$ cat config.mk
export PLATFORM = asap7
export DESIGN_NAME = ex_mem_stage
export DESIGN_NICKNAME = d
export VERILOG_FILES = /design/src/rtl/ex_mem_stage_pkg.sv /design/src/rtl/ex_mem_skid_buf.sv /design/src/rtl/ex_mem_stage.sv
export SDC_FILE = /design/constraint.sdc
export NUM_CORES = 1
export LEC_CHECK = 0
export BUFFER_PORTS_ARGS = -buffer_cell BUFx2_ASAP7_75t_R
export CORE_ASPECT_RATIO = 0.5
export CORE_MARGIN = 1
export CORE_UTILIZATION = 56
export CORNER = BC
export DETAILED_ROUTE_END_ITERATION = 12
export PLACE_DENSITY = 0.78
export SYNTH_ARGS = -nofsm -noshare
export SYNTH_HDL_FRONTEND = slang
export SYNTH_SLANG_ARGS = --single-unit
$ cat constraint.sdc
# times in ps, capacitances in fF
create_clock -name clk -period 320 [get_ports clk]
set_clock_uncertainty 5 [all_clocks]
set_input_delay 0 -clock clk [delete_from_list [all_inputs] [get_ports clk]]
set_output_delay 0 -clock clk [all_outputs]
set_load 5 [all_outputs]
$ cat src/rtl/ex_mem_stage_pkg.sv
// Shared types for the EX/MEM pipeline stage: default datapath width,
// buffer occupancy states and the layout of one buffered entry.
// The entry struct is sized from DATA_W_DEF, so a non-default DATA_W on
// ex_mem_stage needs DATA_W_DEF changed here as well.
package ex_mem_stage_pkg;

   localparam int DATA_W_DEF = 32;

   typedef enum logic [1:0] {
      EMPTY = 2'd0,
      ONE   = 2'd1,
      TWO   = 2'd2
   } occ_e;

   typedef struct packed {
      logic [DATA_W_DEF-1:0] alu_result;
      logic [DATA_W_DEF-1:0] store_data;
      logic [4:0]            rd_addr;
      logic                  mem_read;
      logic                  mem_write;
      logic                  reg_write;
   } entry_t;

endpackage

$ cat src/rtl/ex_mem_skid_buf.sv
// Two-entry in-order buffer between execute and memory stages.
// slot0 always holds the oldest entry; ready_o depends on registered state
// only, so there is no combinational path from pop_ready_i to ready_o.
module ex_mem_skid_buf
   import ex_mem_stage_pkg::*;
(
   input  logic   clk,
   input  logic   rst_n,
   input  logic   push_i,
   input  entry_t entry_i,
   output logic   ready_o,
   output logic   valid_o,
   input  logic   pop_ready_i,
   output entry_t entry_o
);

   occ_e   state_q, state_d;
   entry_t slot0_q, slot0_d;
   entry_t slot1_q, slot1_d;
   logic   pop;

   // Occupancy and slot registers; reset empties the buffer and clears data.
   always_ff @(posedge clk or negedge rst_n) begin
      if (!rst_n) begin
         state_q <= EMPTY;
         slot0_q <= '0;
         slot1_q <= '0;
      end else begin
         state_q <= state_d;
         slot0_q <= slot0_d;
         slot1_q <= slot1_d;
      end
   end

   // Next occupancy and slot contents from push/pop; simultaneous push and pop keeps order.
   always_comb begin
      state_d = state_q;
      slot0_d = slot0_q;
      slot1_d = slot1_q;
      pop     = (state_q != EMPTY) && pop_ready_i;
      case (state_q)
         EMPTY: begin
            if (push_i) begin
               slot0_d = entry_i;
               state_d = ONE;
            end
         end
         ONE: begin
            if (push_i && pop) begin
               slot0_d = entry_i;
            end else if (push_i) begin
               slot1_d = entry_i;
               state_d = TWO;
            end else if (pop) begin
               state_d = EMPTY;
            end
         end
         TWO: begin
            if (pop) begin
               slot0_d = slot1_q;
               state_d = ONE;
            end
         end
         default: state_d = EMPTY;
      endcase
   end

   assign ready_o = (state_q != TWO);
   assign valid_o = (state_q != EMPTY);
   assign entry_o = slot0_q;

endmodule

$ cat src/rtl/ex_mem_stage.sv
// EX/MEM pipeline stage: buffers non-branch execute results for the memory
// stage and resolves branches into a one-cycle fetch redirect.
// Optional feature macro: EX_MEM_BNE_EN enables BNE (in_branch_ne); without
// it every branch is treated as BEQ.
module ex_mem_stage
   import ex_mem_stage_pkg::*;
#(
   parameter int DATA_W = DATA_W_DEF
) (
   input  logic              clk,
   input  logic              rst_n,
   input  logic              in_valid,
   output logic              in_ready,
   input  logic [DATA_W-1:0] in_pc,
   input  logic [DATA_W-1:0] in_imm,
   input  logic [DATA_W-1:0] in_alu_result,
   input  logic              in_zero_flag,
   input  logic [DATA_W-1:0] in_rs2_data,
   input  logic [4:0]        in_rd_addr,
   input  logic              in_is_branch,
   input  logic              in_branch_ne,
   input  logic              in_mem_read,
   input  logic              in_mem_write,
   input  logic              in_reg_write,
   output logic              out_valid,
   input  logic              out_ready,
   output logic [DATA_W-1:0] out_alu_result,
   output logic [DATA_W-1:0] out_store_data,
   output logic [4:0]        out_rd_addr,
   output logic              out_mem_read,
   output logic              out_mem_write,
   output logic              out_reg_write,
   output logic              redirect_valid,
   output logic [DATA_W-1:0] redirect_pc
);

   logic              buf_ready;
   logic              accept;
   logic              taken;
   logic              push;
   entry_t            in_entry;
   entry_t            head;
   logic              redirect_valid_q, redirect_valid_d;
   logic [DATA_W-1:0] redirect_pc_q, redirect_pc_d;

   assign in_ready = buf_ready;
   assign accept   = in_valid && buf_ready;

`ifdef EX_MEM_BNE_EN
   assign taken = in_branch_ne ? !in_zero_flag : in_zero_flag;
`else
   logic unused_branch_ne;
   assign unused_branch_ne = in_branch_ne;
   assign taken            = in_zero_flag;
`endif

   // Anything accepted while a redirect is being issued is wrong-path and dropped.
   assign push = accept && !in_is_branch && !redirect_valid_q;

   assign in_entry.alu_result = in_alu_result;
   assign in_entry.store_data = in_rs2_data;
   assign in_entry.rd_addr    = in_rd_addr;
   assign in_entry.mem_read   = in_mem_read;
   assign in_entry.mem_write  = in_mem_write;
   assign in_entry.reg_write  = in_reg_write;

   ex_mem_skid_buf u_buf (
      .clk         (clk),
      .rst_n       (rst_n),
      .push_i      (push),
      .entry_i     (in_entry),
      .ready_o     (buf_ready),
      .valid_o     (out_valid),
      .pop_ready_i (out_ready),
      .entry_o     (head)
   );

   assign out_alu_result = head.alu_result;
   assign out_store_data = head.store_data;
   assign out_rd_addr    = head.rd_addr;
   assign out_mem_read   = head.mem_read;
   assign out_mem_write  = head.mem_write;
   assign out_reg_write  = head.reg_write;

   // Taken branch raises the redirect for one cycle; the target holds otherwise.
   always_comb begin
      redirect_valid_d = accept && in_is_branch && taken && !redirect_valid_q;
      redirect_pc_d    = redirect_pc_q;
      if (redirect_valid_d) begin
         redirect_pc_d = in_pc + in_imm;
      end
   end

   // Redirect registers; reset cancels any pending redirect.
   always_ff @(posedge clk or negedge rst_n) begin
      if (!rst_n) begin
         redirect_valid_q <= 1'b0;
         redirect_pc_q    <= '0;
      end else begin
         redirect_valid_q <= redirect_valid_d;
         redirect_pc_q    <= redirect_pc_d;
      end
   end

   assign redirect_valid = redirect_valid_q;
   assign redirect_pc    = redirect_pc_q;

endmodule
[After elaboration in Yosys (flattened, before gate mapping)]
Index checks and enable logic that the tools add are counted.
Storage, ports and cells
  flip-flop bits (word level): 179
  bits of input ports: 143
  output and inout port bits: 107
  logic and storage cells: 51
Operators by class
  add/sub/neg operators: 1
  equal/unequal tests: 8
  mux-type cells: 10
  bitwise gates (word level): 1
  reduce and logical (&&, ||, !) cells: 16
Operators with widths (number)
  $mux 72: 3
  $pmux 72 s3: 1
  $add 32x32->32: 1
  $mux 2: 5
  $logic_and 1x1->1: 8
  $reduce_and 4->1: 2
  $ne 2x1->1 const B: 3
  $pmux 2 s3: 1
  $ne 2x2->1 const B: 2
  $ne 3x1->1 const B: 1
  $reduce_and 3->1: 1
  $reduce_bool 3->1: 1
  $eq 2x1->1 const B: 1
  $eq 2x2->1 const B: 1
  $logic_not 1->1: 2
  $logic_not 2->1: 1
  $reduce_bool 2->1: 1
  $not 1->1: 1

[Logic depth before layout (Yosys ltp)]
  word-level depth: 7
  depth in mapped cells: 11
  gate-level depth less buffers: 11

[Hierarchy]
From an unflattened synthesis, not the netlist that was laid out.
Unflattened totals
  cells, all modules: 1239
  area, all modules: 183.241 um^2
Modules (own cells, without submodules)
  ex_mem_skid_buf: instances 1, cells an instance 826, area each 131.001 um^2, seq. area each 55.346 um^2
  ex_mem_stage: instances 1, cells an instance 413, area each 52.240 um^2, seq. area each 12.510 um^2

[Least setup slack after synthesis]
OpenSTA, ideal clock, no wires.
  path kind: in2reg
  from: input in_pc[0]
  to: register redirect_pc_q[30] (netlist: redirect_pc[30])
  setup time: 14.7 ps
  data arrival time: 220.1 ps
  required time: 300.3 ps
  slack: 80.3 ps
  stages: 11
  buffers on the path: 0
  cell sequence: AND2x2 FAx1 INVx1 MAJx2 MAJx2 AO21x1 AO21x1 AO221x1 AO221x1 XOR2x2 OA21x2
Between the ends
  longest elaborated chain between the ends: 1
Ends and longest elaborated chain
  start: declaration: line ex_mem_stage.sv:14  | input logic [DATA_W-1:0] in_pc,
  $add 32x32->32: line ex_mem_stage.sv:90  | redirect_pc_d = in_pc + in_imm;
  end signal: assignment: line ex_mem_stage.sv:101  | redirect_pc_q <= redirect_pc_d;
  end: declaration: line ex_mem_stage.sv:44  | logic [DATA_W-1:0] redirect_pc_q, redirect_pc_d;
No other way between the ends.
A chain may end at the register's enable or synchronous reset.

[Worst setup path in the final report]
  from: register u_buf.state_q[1]
  to: register u_buf.slot0_q (netlist bit u_buf.entry_o[10])
Between the ends
  longest elaborated chain between the ends: 7
  elaborated cells between the ends (all ways): 16
  those cells by class: 6 x eq/ne; 1 x mux; 9 x reduce/logical
Ends and longest elaborated chain
  start: declaration: line ex_mem_skid_buf.sv:17  | occ_e state_q, state_d;
  start signal: assignment: line ex_mem_skid_buf.sv:29  | state_q <= state_d;
  $ne 2x2->1: line ex_mem_skid_buf.sv:68  | assign ready_o = (state_q != TWO);
  $logic_and 1x1->1: line ex_mem_stage.sv:47  | assign accept = in_valid && buf_ready;
  $logic_and 1x1->1 (2 in series): line ex_mem_stage.sv:58  | assign push = accept && !in_is_branch && !redirect_valid_q;
  $logic_and 1x1->1: line ex_mem_skid_buf.sv:49  | if (push_i && pop) begin
  $ne 2x1->1 (no line)
  $reduce_and 4->1 (no line)
  end signal: assignment: line ex_mem_skid_buf.sv:30  | slot0_q <= slot0_d;
  end: declaration: line ex_mem_skid_buf.sv:18  | entry_t slot0_q, slot0_d;
Several ways; a longest one is shown, not always the timed one.

==> impl_metrics.prom <==
# TYPE chip_impl_metric gauge
chip_impl_info{name="synth_ff_type",value="DFFASRHQNx1_ASAP7_75t_R"} 1
chip_impl_info{name="failing_checks",value="hold timing"} 1
chip_impl_metric{name="routed-wl-m3",unit="microns"} 2200
chip_impl_metric{name="die-width",unit="microns"} 25.1
chip_impl_info{name="cts_tree",value="done"} 1
chip_impl_metric{name="cp_max_fo",unit=""} 88
chip_impl_metric{name="route.layer.m2.wl",unit="microns"} 1160
chip_impl_metric{name="synth_xor_xnor_area_share",unit="%"} 6.72
chip_impl_info{name="worst_setup_path_end_kind",value="register"} 1
chip_impl_info{name="hold_path_class",value="primary input to register"} 1
chip_impl_metric{name="slew_headroom",unit="%"} 22.0
chip_impl_info{name="dominant_combinational_cell_family_by_area_after_synthesis",value="compound AO/OA/AOI/OAI gates"} 1
chip_impl_metric{name="detail_route.wl_per_cell",unit="microns"} 1.97
chip_impl_metric{name="die_h",unit="microns"} 13.6
chip_impl_metric{name="max_freq",unit="MHz"} 3350
chip_impl_metric{name="timing.critical_path.slowest_cell_delay",unit="ps"} 63
chip_impl_metric{name="syn_inst",unit=""} 1037
chip_impl_info{name="critPathKind",value="register to register"} 1
chip_impl_metric{name="tritoncts.num_buffers",unit=""} 17
chip_impl_metric{name="ant_nets",unit=""} 0
chip_impl_metric{name="layout.nets",unit=""} 2067
chip_impl_metric{name="antenna_cells",unit=""} 0
chip_impl_metric{name="detailed_place.area",unit="sq um"} 176
chip_impl_metric{name="synth_simple_gate_area_share",unit="%"} 15.0
chip_impl_metric{name="cts_sink_cnt",unit=""} 179
chip_impl_metric{name="slew_viol_final",unit=""} 0
chip_impl_metric{name="proportion_of_synthesized_flip_flops_having_asynchronous_set_or_reset",unit="%"} 100
chip_impl_metric{name="route.vias.total",unit=""} 13500
chip_impl_info{name="worst_setup_path_start_kind",value="register"} 1
chip_impl_metric{name="initial_standard_cell_utilization_of_the_core",unit="%"} 57.3
chip_impl_metric{name="gp_routability_congestion",unit=""} 0.563
chip_impl_metric{name="required",unit="ps"} 361
chip_impl_metric{name="grt_pass1_wl",unit="microns"} 5810
chip_impl_info{name="post_synth_most_frequent_cells",value="DFFASRHQNx1_ASAP7_75t_R, AO21x1_ASAP7_75t_R, INVx1_ASAP7_75t_R, NAND2x1_ASAP7_75t_R"} 1
chip_impl_metric{name="multi_input_area",unit="sq um"} 72.9
chip_impl_metric{name="detail_route.drc_violations",unit=""} 0
chip_impl_metric{name="first_drt_pass_iteration_count",unit=""} 4
chip_impl_metric{name="synth_compound_gate_area_share",unit="%"} 24.4
chip_impl_info{name="outcome",value="finished with violations"} 1
chip_impl_metric{name="warning_count_from_the_yosys_run",unit=""} 1
chip_impl_metric{name="grt_pass1_vias",unit=""} 12500
chip_impl_metric{name="numPortBuffers",unit=""} 248
chip_impl_metric{name="transition_time_at_the_pin_with_the_least_slew_margin",unit="ps"} 250
chip_impl_info{name="worst_path_slowest_cell",value="OA211x2_ASAP7_75t_R"} 1
chip_impl_metric{name="synth.ff_latch_count",unit=""} 179
chip_impl_metric{name="hold_viol",unit=""} 1
chip_impl_metric{name="post_synth_cell_types",unit=""} 39
chip_impl_metric{name="clk_pin_slew_worst_paths",unit="ps"} 12
chip_impl_metric{name="cts_buffer_depth",unit=""} 2
chip_impl_metric{name="detail_route.iter0.violations",unit=""} 278
chip_impl_metric{name="timing.hold.ws",unit="ps"} -0.306
chip_impl_metric{name="htree_levels",unit=""} 4
chip_impl_metric{name="setup-tns-final",unit="ps"} 0
chip_impl_metric{name="std_cell_rows",unit=""} 42
chip_impl_info{name="yosys.cell_count.top_type",value="DFFASRHQNx1_ASAP7_75t_R"} 1
chip_impl_metric{name="pwr_density_cell",unit="nW/um^2"} 18600
chip_impl_metric{name="fillCellCount",unit=""} 993
chip_impl_metric{name="grt.overflow.total",unit=""} 0
chip_impl_metric{name="finalInstanceArea",unit="sq um"} 219
chip_impl_metric{name="grt_max_degree",unit=""} 89
chip_impl_metric{name="leakage",unit="uW"} 0.119
chip_impl_metric{name="core_area",unit="sq um"} 261
chip_impl_metric{name="seqCellArea",unit="sq um"} 67.9
chip_impl_metric{name="synth_area",unit="sq um"} 150
chip_impl_info{name="cts.root.buffer_cell",value="BUFx8_ASAP7_75t_R"} 1
chip_impl_metric{name="max_cap_violations",unit=""} 0
chip_impl_metric{name="ios",unit=""} 250
chip_impl_info{name="cell_types_occupying_the_most_area_after_synthesis",value="DFFASRHQNx1_ASAP7_75t_R, AO21x1_ASAP7_75t_R, AOI21x1_ASAP7_75t_R, OA211x2_ASAP7_75t_R, XOR2x2_ASAP7_75t_R"} 1
chip_impl_metric{name="syn2layout_area_growth",unit="%"} 46.1
chip_impl_info{name="synth_top_area_cell",value="DFFASRHQNx1_ASAP7_75t_R"} 1
chip_impl_metric{name="worst_ir_drop_vdd",unit="mV"} 8.97
chip_impl_info{name="cp_cell_sequence",value="INVx1 -> AND2x2 -> INVx3 -> BUFx6f -> OA211x2 -> AOI21x1"} 1
chip_impl_metric{name="syn_area_per_cell",unit="sq um"} 0.144
chip_impl_metric{name="via_per_inst",unit=""} 6.69
chip_impl_metric{name="grt_util_all_layers",unit="%"} 13.1
chip_impl_metric{name="postcts_setup_bufs",unit=""} 0
chip_impl_metric{name="worst_ep_arrival_time",unit="ps"} 340
chip_impl_metric{name="place.detailed.hpwl",unit="microns"} 2380
chip_impl_metric{name="detailed_routed_wire_length_on_m4",unit="microns"} 404
chip_impl_metric{name="total_of_hold_buffers_inserted_after_clock_tree_synthesis",unit=""} 309
chip_impl_metric{name="setup-violations-final",unit=""} 0
chip_impl_info{name="grt_setup_unrepaired",value="no"} 1
chip_impl_metric{name="synth_top_area_share",unit="%"} 45.3
chip_impl_metric{name="post-route-period-util",unit="%"} 93.3
chip_impl_metric{name="final_period_minus_worst_setup_slack",unit="ps"} 299
chip_impl_metric{name="final_layout_size_suffix_gt1_share",unit="%"} 54.1
chip_impl_metric{name="yosysSeqAreaShare",unit="%"} 45.3
chip_impl_metric{name="routed_wl",unit="microns"} 3980
chip_impl_metric{name="skew_pair_late_insertion_delay",unit="ps"} 61
chip_impl_metric{name="floorplan.die_area",unit="sq um"} 341
chip_impl_metric{name="synth_adder_area_share",unit="%"} 2.59
## critical path, delay by kind of cell, from the launching register on
kind | cells | cell delay (ps)
flip-flops | 1 | 54
AND/OR/NAND/NOR | 1 | 26
buffers and inverters | 3 | 49
AO/OA/AOI/OAI | 2 | 74
## metrics by stage
| step | util, % | total power, uW | cells | worst slack, ps |
|---|---|---|---|---|
| after floorplan | - | 2470 | 1215 | 80.3 |
| after global placement | 67.3 | 2790 | 1508 | 50.4 |
| after detailed placement | 67.3 | 2810 | 1508 | 50.2 |
| after CTS | 78.9 | 3960 | 1848 | 71.0 |
| after global routing | 83.7 | 4170 | 2019 | 40.5 |
| final | 83.7 | 4070 | 2019 | 21.3 |
## cell families after synthesis
family | after synthesis
AO/OA/AOI/OAI | 345
other | 1
flip-flops | 179
XOR/XNOR | 62
AND/OR/NAND/NOR | 251
adder cells (fa/ha/maj) | 29
buffers and inverters | 170
## flip-flops by register name (all words and copies together) (netlist names)
register,flops
u_buf.state_q,2
redirect_pc,32
u_buf.slot1_q,72
redirect_valid,1
u_buf.entry_o,72
## layout make-up
class | instances | area share, %
inverters | 115 | 2.31
repair buffers | 744 | 25.1
well taps | 84 | 1.12
flip-flops and latches | 179 | 31.0
multi-input cells | 687 | 33.3
clock buffers | 20 | 2.60
tie cells | 179 | 3.58
clock inverters | 11 | 0.906
## layer usage
layer / GRT usage, % / share of wire (%)
M4: 3.19 / 10
M5: 4.51 / 5.5
M6: 0 / 0
M7: 0 / 0
M3: 30.0 / 55
M2: 26.1 / 29
## power breakdown
part           internal, uW  switching, uW  total, uW
logic                   862            810       1670
registers              1250            221       1470
clock network           534            390        924
## path summary, 6_finish.rpt
| check | start | end | slack, ps | cells past startpoint |
|---|---|---|---|---|
| max in group asynchronous | rst_n | u_buf.slot1_q[70]$_DFFE_PN0P_ | 241 | 6 |
| worst min register to register | u_buf.entry_o[41]$_DFFE_PN0P_ | u_buf.entry_o[41]$_DFFE_PN0P_ | 34 | 1 |
| worst min-delay path | in_alu_result[8] | u_buf.slot1_q[48]$_DFFE_PN0P_ | -0.3 | 6 |
| min in group asynchronous | rst_n | u_buf.slot1_q[30]$_DFFE_PN0P_ | 8 | 6 |
| worst max register to register | u_buf.state_q[1]$_DFFE_PN0P_ | u_buf.entry_o[10]$_DFFE_PN0P_ | 21 | 6 |
| worst max-delay path | u_buf.state_q[1]$_DFFE_PN0P_ | u_buf.entry_o[10]$_DFFE_PN0P_ | 21 | 6 |
## cell usage in the layout (no fill, tap or decap), types with 28 or more instances in the layout
cell,synthesis,routed
BUFx2_ASAP7_75t_R,54,728
DFFASRHQNx1_ASAP7_75t_R,179,179
TIEHIx1_ASAP7_75t_R,1,179
AO21x1_ASAP7_75t_R,141,141
INVx1_ASAP7_75t_R,115,114
NAND2x1_ASAP7_75t_R,81,81
OA211x2_ASAP7_75t_R,76,76
AOI21x1_ASAP7_75t_R,76,76
NOR2x1_ASAP7_75t_R,72,72
AND2x2_ASAP7_75t_R,64,64
XOR2x2_ASAP7_75t_R,47,47
OA21x2_ASAP7_75t_R,33,33
MAJx2_ASAP7_75t_R,28,28
(Power assumes the default switching activity.)
